## config.mk

```make
export PLATFORM = asap7
export DESIGN_NAME = gate_truth_table
export DESIGN_NICKNAME = d
export VERILOG_FILES = /design/src/rtl/gate_pkg.sv /design/src/rtl/gate_reduce.sv /design/src/rtl/gate_truth_table.sv
export SDC_FILE = /design/constraint.sdc
export NUM_CORES = 1
export LEC_CHECK = 0
export ABC_AREA = 1
export BUFFER_PORTS_ARGS = -buffer_cell BUFx3_ASAP7_75t_R
export CORE_ASPECT_RATIO = 1.2
export CORE_MARGIN = 1
export CORE_UTILIZATION = 40
export CORNER = TC
export CTS_CLUSTER_DIAMETER = 40
export CTS_CLUSTER_SIZE = 24
export DETAILED_ROUTE_END_ITERATION = 12
export PLACE_DENSITY = 0.66
export RECOVER_POWER = 25
export SLEW_MARGIN = 20
export SYNTH_ARGS = -nofsm -noshare
export SYNTH_HDL_FRONTEND = slang
export SYNTH_SLANG_ARGS = --single-unit
```

## constraint.sdc

```tcl
# times in ps, capacitances in fF
create_clock -name clk -period 269 [get_ports clk]
set_input_delay 40.35 -clock clk [delete_from_list [all_inputs] [get_ports clk]]
set_output_delay 40.35 -clock clk [all_outputs]
set_load 3 [all_outputs]
```

## src/rtl/gate_pkg.sv

```systemverilog
// Shared encodings for the gate truth-table sequencer: gate function select and FSM states.
package gate_pkg;

   typedef enum logic [2:0] {
      MODE_OR   = 3'b000,
      MODE_AND  = 3'b001,
      MODE_XOR  = 3'b010,
      MODE_NOR  = 3'b011,
      MODE_NAND = 3'b100,
      MODE_XNOR = 3'b101
   } mode_e;

   typedef enum logic [1:0] {
      IDLE = 2'd0,
      RUN  = 2'd1,
      DONE = 2'd2
   } state_e;

   // A hold counter needs at least one bit even when each step lasts a single cycle.
   function automatic int unsigned hold_width(input int unsigned steps);
      return (steps > 1) ? $clog2(steps) : 1;
   endfunction

endpackage

```

## src/rtl/gate_reduce.sv

```systemverilog
// Combinational N-input gate: applies the selected reduction operator to a vector.
module gate_reduce
   import gate_pkg::*;
#(
   parameter int unsigned WIDTH = 2
) (
   input  logic [WIDTH-1:0] vec_i,
   input  logic [2:0]       mode_i,
   output logic             y_o
);

   always_comb begin
      y_o = 1'b0;
      case (mode_i)
         MODE_OR:   y_o = |vec_i;
         MODE_AND:  y_o = &vec_i;
         MODE_XOR:  y_o = ^vec_i;
         MODE_NOR:  y_o = ~|vec_i;
         MODE_NAND: y_o = ~&vec_i;
         MODE_XNOR: y_o = ~^vec_i;
         default:   y_o = 1'b0;
      endcase
   end

endmodule

```

## src/rtl/gate_truth_table.sv

```systemverilog
// Self-sequencing gate evaluator: sweeps every input combination, holds each for
// STEP_CYCLES cycles and records the gate's truth table (truth_table, since "table" is reserved).
module gate_truth_table
   import gate_pkg::*;
#(
   parameter int unsigned INPUT_SIZE  = 2,
   parameter int unsigned STEP_CYCLES = 1
) (
   input  logic                       clk,
   input  logic                       rst,
   input  logic                       start,
   input  logic [2:0]                 mode,
   output logic                       busy,
   output logic                       done,
   output logic [INPUT_SIZE-1:0]      inputs,
   output logic                       gate_out,
   output logic [2**INPUT_SIZE-1:0]   truth_table
);

   localparam int unsigned TW = 2**INPUT_SIZE;
   localparam int unsigned HW = hold_width(STEP_CYCLES);
   localparam logic [HW-1:0] HOLD_LAST = HW'(STEP_CYCLES - 1);

   state_e                state_q;
   logic [2:0]            mode_q;
   logic [INPUT_SIZE-1:0] idx_q;
   logic [HW-1:0]         hold_q;
   logic [TW-1:0]         table_q;
   logic                  busy_q;
   logic                  done_q;
   logic                  cap_bit;
   logic                  last_hold;

   assign last_hold = (hold_q == HOLD_LAST);

   // idx stays at all-ones through DONE and is only cleared on the way back to IDLE.
   always_ff @(posedge clk or posedge rst) begin
      if (rst) begin
         state_q <= IDLE;
         mode_q  <= MODE_OR;
         idx_q   <= '0;
         hold_q  <= '0;
         table_q <= '0;
         busy_q  <= 1'b0;
         done_q  <= 1'b0;
      end else begin
         done_q <= 1'b0;
         case (state_q)
            IDLE: begin
               if (start) begin
                  state_q <= RUN;
                  busy_q  <= 1'b1;
                  mode_q  <= mode;
                  table_q <= '0;
                  idx_q   <= '0;
                  hold_q  <= '0;
               end
            end
            RUN: begin
               if (last_hold) begin
                  table_q[idx_q] <= cap_bit;
                  hold_q         <= '0;
                  if (idx_q == '1) begin
                     state_q <= DONE;
                     busy_q  <= 1'b0;
                     done_q  <= 1'b1;
                  end else begin
                     idx_q <= idx_q + 1'b1;
                  end
               end else begin
                  hold_q <= hold_q + 1'b1;
               end
            end
            DONE: begin
               state_q <= IDLE;
               idx_q   <= '0;
            end
            default: state_q <= IDLE;
         endcase
      end
   end

   gate_reduce #(.WIDTH(INPUT_SIZE)) u_out_gate (
      .vec_i  (idx_q),
      .mode_i (mode_q),
      .y_o    (gate_out)
   );

   gate_reduce #(.WIDTH(INPUT_SIZE)) u_cap_gate (
      .vec_i  (idx_q),
      .mode_i (mode_q),
      .y_o    (cap_bit)
   );

   assign inputs      = idx_q;
   assign busy        = busy_q;
   assign done        = done_q;
   assign truth_table = table_q;

endmodule

```

* After elaboration in Yosys (flattened, before gate mapping) *
Cells that the tools add are included.

storage, ports and cells
  output and inout port bits = 9
  logic and storage cells = 65
  input bits = 6
  flip-flop bits (word level) = 14

cells by class
  order comparisons = 2
  $add $sub $neg = 2
  reduce and logical (&&, ||, !) cells = 17
  equality and inequality tests = 12
  mux-type cells = 25

operators by type and width
  operator                                                                             count
  2-bit two-way mux                                                                    6
  1-bit two-way mux                                                                    9
  4-bit two-way mux                                                                    2
  2-bit inequality test, second input constant                                         4
  4-bit case mux with 2 select lines                                                   1
  4-bit AND reduction                                                                  2
  3-bit by 2-bit == test with 1-bit output, second input constant                      2
  3-bit == test, second input constant                                                 2
  1-bit case mux with 6 select lines                                                   1
  2-bit case mux with 3 select lines                                                   1
  2-bit AND reduction                                                                  3
  3-bit AND reduction                                                                  2
  4-bit bitwise mux                                                                    1
  2-bit == test, second input constant                                                 2
  1-bit case mux with 2 select lines                                                   2
  2-bit case mux with 2 select lines                                                   1
  3-bit by 1-bit == test with 1-bit output, second input constant                      1
  3-bit zero test                                                                      1
  2-bit by 3-bit < comparator with 1-bit output, second input constant                 1
  3-bit nonzero test                                                                   1
  2-bit by 1-bit adder with 2-bit output, second input constant                        1
  1-bit demux with 2-bit select                                                        1
  2-bit by 1-bit == test with 1-bit output, second input constant                      1
  2-bit by 1-bit greater-or-equal comparator with 1-bit output, second input constant  1
  8 further kinds                                                                      9

* Depth between registers and ports, before layout *
Gate-level depths: netlist (run 1).

  word-level depth = 7
  gate-level depth with buffers = 6
  mapped depth without buffers = 6

* Cells and area by module *
A second synthesis (run 1) with hierarchy kept.

second synthesis, totals
  cells, all modules = 98
  area total of the unflattened synthesis = 13.312 µm²

by module, submodules not included
  module            instances  area an instance (µm²)  cells an instance  sequential area each (µm²)
  gate_truth_table  1          10.862                  72                 4.928
  gate_reduce       2          1.225                   13                 0.000

* Worst setup path after synthesis (run 1) *
No wires, ideal clock.

  path kind = register to output
  start point = register idx_q[0], in the netlist inputs[0]
  end point = output gate_out
  setup slack = 57.4 ps
  stages on the path, launching flop included = 7
  arrival time = 171.3 ps
  cells stage by stage = DFFASRHQNx1 -> BUFx6f -> NOR2x2 -> NOR2x1 -> AOI21x1 -> OAI21x1 -> INVx2

between the ends
  longest elaborated chain between the ends = 3
  elaborated cells on any way between the ends = 7
  classes of those cells = mux: 1; reduce/logical: 6

RTL lines
  what                                                              RTL line                              RTL
  start, declared                                                   gate_truth_table.sv:26                logic [INPUT_SIZE-1:0] idx_q;
  start signal, assigned                                            gate_truth_table.sv:68                idx_q <= idx_q + 1'b1;
  2-bit AND reduction / 2-bit OR reduction (equally long branches)  -
  1-bit zero test, on equally long branches                         gate_reduce.sv:19, gate_reduce.sv:18
  1-bit case mux with 6 select lines (*)                            gate_reduce.sv:14                     case (mode_i)
  end, declared                                                     gate_truth_table.sv:16                output logic gate_out,

Mark *: on every way between the ends. The rest lies on a longest branch, timed or not.

* Worst setup path after layout (run 1) *
Ends and elaborated chain as after synthesis.

==> flow_metrics.env, run 1 <==
export IMPL_status="complete, no violations"
export IMPL_p_total_mw=0.4127
export IMPL_seq_area_frac_synth_pct=46.62
export IMPL_slew_headroom_pct=64.21
export IMPL_critPathMaxStageDelay_ps=68
export IMPL_wl_per_cell_um=1.230
export IMPL_clkSinkCount=13
export IMPL_rsz0062_at_grt="yes"
export IMPL_htree_levels=1
export IMPL_clk_pin_slew_ps=25
export IMPL_yosys_area_top_type_share_pct=46.62
export IMPL_max_freq_ghz=3.758
export IMPL_syn_area_per_cell_um2=0.1409
export IMPL_cts_tree="built"
export IMPL_fp_dieW_um=6.692
export IMPL_gp_congestion=0.4772
export IMPL_clk_insertion_delay_late_ps=42
export IMPL_numCtsBuffers=3
export IMPL_synthCells=75
export IMPL_netlist_cell_type_count=21
export IMPL_r2r_worst_path_cells=7
export IMPL_layout_nets=115
export IMPL_synth_area_um2=10.57
export IMPL_finalInstanceArea_um2=14.08
export IMPL_period_needed_ps=266.1
export IMPL_routed_wl_um=182
export IMPL_dr_total_vias=706
export IMPL_grt_overflow=0
export IMPL_antenna_cells=0
export IMPL_ir_drop_mv=11.02
export IMPL_synthMostInstantiatedCell="DFFASRHQNx1"
export IMPL_setup_viol=0
export IMPL_portBuffers=14
export IMPL_synth_common_cells="DFFASRHQNx1 (13), INVx1 (10), NOR2x1 (10)"
export IMPL_worst_slew_pin_slew_ps=114.5
export IMPL_async_reset_ff_share_pct=100.0
export IMPL_viasPerCell=4.770
export IMPL_hold_path_class="primary input to register"
export IMPL_die_y_um=7.630
export IMPL_grt_pass1_wl_um=303
export IMPL_drv_slew=0
export IMPL_ys_seq_elements=13
export IMPL_io_pins=15
export IMPL_clockBufferDepth=2
export IMPL_finalClockSkew_ps=2.676
export IMPL_die_area_um2=51.06
export IMPL_ctsRootBufferMaster="BUFx2"
export IMPL_dpl_cell_area_um2=13.19
export IMPL_drcViolationCount=0
export IMPL_antenna_left=0
export IMPL_cpMostUsedCell="OAI21x1"
export IMPL_initial_utilization_pct=42.15
export IMPL_synthFlopType="DFFASRHQNx1"
export IMPL_whs_path_depth=2
export IMPL_cap_violations=0
export IMPL_core_um2=25.08
export IMPL_fp_row_count=20
export IMPL_grt_usage_pct=4.939
export IMPL_hpwl_um=139.4
export IMPL_grt_max_degree=14
export IMPL_ctsHoldBuffers=0
export IMPL_drive_above_1_share_pct=34.26
export IMPL_yosys_top_cells_area="DFFASRHQNx1 (47%), NOR2x1 (8.3%), OAI21x1 (7.7%)"
export IMPL_endpoint_kind="primary output"
export IMPL_crit_type="register to primary output"
export IMPL_p_leak_nw=9.073
export IMPL_cp_required_ps=229
export IMPL_yosysTopAreaCell="DFFASRHQNx1"
export IMPL_start_kind="register"
export IMPL_yosysWarnings=1
export IMPL_power_density_mw_per_mm2=29300
export IMPL_post_route_period_util_pct=98.92
export IMPL_syn_to_final_growth_pct=33.25
export IMPL_drt_iter0_drc=9
export IMPL_cp_arrival_ps=226
export IMPL_critical_path_cell_chain="BUFx6f -> NAND2x2 -> OAI21x1 -> OAI21x1 -> OAI21x1 -> INVx2 -> BUFx6f"
export IMPL_finalHoldViolCount=0
export IMPL_path_max_fanout=5
export IMPL_drtPass1Iterations=2
export IMPL_cp_slowest_cell="DFFASRHQNx1"
export IMPL_grt_pass1_vias=720
cell usage in the layout, fill, tap and decap left out, drive strengths merged:
| cell type | synthesis | final |
|---|---|---|
| OAI21 | 7 | 7 |
| NOR3 | 1 | 1 |
| OR2 | 1 | 1 |
| NAND2 | 4 | 4 |
| OA21 | 1 | 1 |
| AOI21 | 3 | 3 |
| DFFASRHQN | 13 | 13 |
| AND3 | 1 | 1 |
| BUF | 3 | 24 |
| TIEHI | 1 | 13 |
| NOR2 | 12 | 12 |
| OR3 | 2 | 2 |
| INV | 17 | 17 |
| NAND3 | 1 | 1 |
| XNOR2 | 1 | 1 |
| AO21 | 7 | 7 |
critical path, delay by kind of cell (launching register included):
family          cells  cell delay (ps)
flops               1               68
simple gates        1               16
buf+inv             3               56
compound gates      3               42
final cells by class:
cell class / count / area [µm²]
clock buffers: 4 / 0.2916
tie cells: 13 / 0.5686
well taps: 40 / 1.166
multi-input cells: 41 / 4.359
inverters: 17 / 0.8602
flip-flops and latches: 13 / 4.928
repair buffers: 20 / 1.910
fillers: 144 / 10.99
flip-flops by register name, indices dropped and copies added, names as in the netlist:
signal / count
done: 1
inputs: 2
state_q: 2
mode_q: 3
truth_table: 4
busy: 1
path summary, 6_finish.rpt:
path	startpoint	end	slack (ps)
setup / recovery	inputs[0]	gate_out	3
hold / removal	mode[0]	mode_q[0]	14
setup reg to reg	inputs[0]	truth_table[2]	56
hold reg to reg	busy	busy	69
max in group asynchronous	rst	inputs[0]	224
min in group asynchronous	rst	mode_q[1]	20
power by group:
part / leakage [nW] / internal (mW) / switching (mW)
clock network: 0.273 / 0.0151 / 0.0194
logic: 6.64 / 0.115 / 0.150
registers: 2.16 / 0.0933 / 0.0193
routing by layer:
layer	GRT usage [%]	share of wire [%]	routed length, µm
M5	3.648	7.7	14
M7	0	0	0
M2	9.077	35	63
M4	1.699	7.1	13
M3	9.902	50	91
M6	0	0	0
through the flow:
stage / utilization [%] / TNS [ps] / setup WS (ps) / cells / hold WS [ps]
finish: 56.16 / 0 / 2.910 / 148 / 13.92
global route: 56.16 / -7.358 / -7.358 / 148 / 10.45
CTS: 55.64 / 0 / 0.5056 / 147 / 12.54
detailed placement: 52.62 / 0 / 24.94 / 139 / 63.85
global placement: 52.62 / 0 / 26.93 / 139 / 63.58
floorplan: - / 0 / 57.38 / 87 / 45.96
cell families after synthesis:
| family | Yosys count | synth area share (%) |
|---|---|---|
| AOI/OAI and AO/OA | 18 | 17.79 |
| and+or+nand+nor | 22 | 21.79 |
| xor gates and xnor gates | 1 | 1.655 |
| other | 1 | 0.4138 |
| buffers and inverters | 20 | 11.72 |
| DFF | 13 | 46.62 |
repair_timing:
action                                  CTS  global route
pin swaps                                 1             2
setup buffers                             4             1
endpoints found under the setup margin    1             1
gates resized for setup                   0             1
hold endpoints to repair                  0             0
Power figures use the tool's default switching activity.
==> inputs of run 2 (changes only) <==
==> constraint.sdc (replaced) <==
# times in ps, capacitances in fF
create_clock -name clk -period 269 [get_ports clk]
set_input_delay 26.9 -clock clk [delete_from_list [all_inputs] [get_ports clk]]
set_output_delay 26.9 -clock clk [all_outputs]
set_load 3 [all_outputs]
==> run 2 against run 1 <==
  * Final area decreased by 0.62%
  * Sequential share of layout area is 0.22 points higher
  * Global-route usage decreased by 0.45 points
  * Wire length fell by 7.7%
  * Worst hold slack worse by 11 ps
  * Cell count unchanged
  * Critical path depth unchanged
  * Register-to-register slack got worse by 3 ps
  * First-iteration DRC count is 78% lower
  * Combinational power shrank 3%
  * Via count down 5.2%
==> flow_metrics.env, run 2 (same netlist as run 1, synthesis figures left out) <==
export IMPL_clk_pin_slew_ps=23
export IMPL_grt_usage_pct=4.492
export IMPL_numCtsBuffers=3
export IMPL_antenna_cells=0
export IMPL_viasPerCell=4.520
export IMPL_grt_pass1_vias=701
export IMPL_clockBufferDepth=2
export IMPL_endpoint="gate_out"
export IMPL_post_route_period_util_pct=94.65
export IMPL_period_needed_ps=254.6
export IMPL_grt_pass1_wl_um=287
export IMPL_drt_m2_wl_um=61
export IMPL_p_total_mw=0.4020
export IMPL_gp_congestion=0.4943
export IMPL_start_kind="register"
export IMPL_drcViolationCount=0
export IMPL_worst_slew_pin_slew_ps=111.1
export IMPL_drive_above_1_share_pct=34.26
export IMPL_rsz0062_at_grt="no"
export IMPL_power_density_mw_per_mm2=28720
export IMPL_drtPass1Iterations=3
export IMPL_htree_levels=1
export IMPL_cp_required_ps=242
export IMPL_cap_violations=0
export IMPL_clkSinkCount=13
export IMPL_die_area_um2=51.06
export IMPL_ctsRootBufferMaster="BUFx2"
export IMPL_clk_insertion_delay_late_ps=41
export IMPL_mostFrequentLayoutCells="BUFx3 (15), DFFASRHQNx1 (13), TIEHIx1 (13), INVx1 (10), NOR2x1 (10)"
export IMPL_die_y_um=7.630
export IMPL_routed_wl_um=168
export IMPL_ir_drop_mv=9.808
export IMPL_io_pins=15
export IMPL_cts_tree="built"
export IMPL_syn_to_final_growth_pct=32.42
export IMPL_cts_resized=0
export IMPL_cp_arrival_ps=228
export IMPL_min_from="mode[1]"
export IMPL_layout_nets=115
export IMPL_hpwl_um=135
export IMPL_grt_overflow=0
export IMPL_setup_viol=0
export IMPL_finalSetupTns_ps=0
export IMPL_max_freq_ghz=3.928
export IMPL_portBuffers=14
export IMPL_m4_length_um=12
export IMPL_final_common_cell="BUFx3"
export IMPL_largest_reg_flops=4
export IMPL_slew_headroom_pct=65.28
export IMPL_wl_m3_um=85
export IMPL_finalClockSkew_ps=2.583
export IMPL_path_max_fanout=6
export IMPL_critical_path_cell_chain="BUFx6f -> NOR2x2 -> NOR2x1 -> AOI21x1 -> OAI21x1 -> INVx2 -> BUFx3"
export IMPL_crit_type="register to primary output"
export IMPL_crit_family="flip-flops"
export IMPL_finalHoldViolCount=0
export IMPL_cp_num_cells=7
export IMPL_endpoint_kind="primary output"
export IMPL_fp_dieW_um=6.692
export IMPL_antenna_left=0
export IMPL_r2r_slack_ps=53
export IMPL_dr_total_vias=669
export IMPL_r2r_worst_path_cells=4
export IMPL_nFillCells=143
export IMPL_drv_slew=0
export IMPL_fp_row_count=20
export IMPL_whs_path_depth=2
export IMPL_grt_max_degree=14
export IMPL_wl_per_cell_um=1.135
export IMPL_p_leak_nw=8.873
export IMPL_path_buf_inv=3
export IMPL_initial_utilization_pct=42.15
export IMPL_cp_slowest_cell="DFFASRHQNx1"
export IMPL_critPathMaxStageDelay_ps=63
export IMPL_status="complete, no violations"
export IMPL_reg2reg_from="state_q[1]"
export IMPL_hold_path_class="primary input to register"
export IMPL_drt_iter0_drc=2
export IMPL_core_um2=25.08
export IMPL_r2r_end="truth_table[2]"
export IMPL_crit_start="inputs[0]"
-- run 2: cell count changes in the layout (fill, tap and decap cells not counted) --
cell	before	now
BUFx2	5	7
BUFx3	16	15
BUFx6f	3	2
-- run 2: where the power goes --
group | total [mW] | internal [mW] | switching, mW
Combinational | 0.257 | 0.109 | 0.149
Sequential | 0.112 | 0.0934 | 0.0184
Clock | 0.0328 | 0.0151 | 0.0177
-- run 2: worst min path at each step --
stage | to | slack, ps
after floorplan | busy | 33
after global placement | mode_q[0] | 50
after detailed placement | mode_q[2] | 50
after CTS | mode_q[2] | 1
after global routing | mode_q[1] | 0.6
final | mode_q[1] | 3
-- run 2: layout make-up --
class | instances | area [µm²] | share of cell area [%]
Timing Repair Buffer | 20 | 1.823 | 13.02
Inverter | 17 | 0.8602 | 6.146
Tie cell | 13 | 0.5686 | 4.063
Multi-Input combinational cell | 41 | 4.359 | 31.15
Sequential cell | 13 | 4.928 | 35.21
Tap cell | 40 | 1.166 | 8.333
Clock buffer | 4 | 0.2916 | 2.083
-- run 2: stage by stage --
step	area (µm²)	setup WS, ps	utilization (%)	cells	hold WS (ps)
after CTS	13.69	1.872	54.59	144	1.232
after floorplan	11.10	70.83	-	87	32.51
after detailed placement	13.11	21.06	52.27	138	50.38
after global placement	13.11	23.60	52.27	138	50.09
after global routing	14.00	4.553	55.81	148	0.5567
final	14.00	14.40	55.81	148	3.175
-- run 2: repair_timing --
action,CTS,global route
setup buffers,2,2
hold buffers,0,2
hold endpoints to repair,0,2
pin swaps,0,1
setup endpoints to repair,1,1
-- run 2: worst register-to-register path, delay by kind of cell (launching register included) --
kind | cells | stage delay (ps)
flip-flops | 1 | 73
AO/OA/AOI/OAI | 1 | 13
AND/OR/NAND/NOR | 2 | 95
buffers and inverters | 1 | 29
-- run 2: metal layers --
| metal | global-route usage [%] | share of wire (%) | up-vias |
|---|---|---|---|
| M1 | - | - | 278 |
| M2 | 9.232 | 36 | 347 |
| M3 | 9.041 | 51 | 32 |
| M4 | 1.699 | 7.1 | 12 |
| M5 | 2.073 | 4.8 | 0 |
| M6 | 0 | 0 | 0 |
| M7 | 0 | 0 | - |
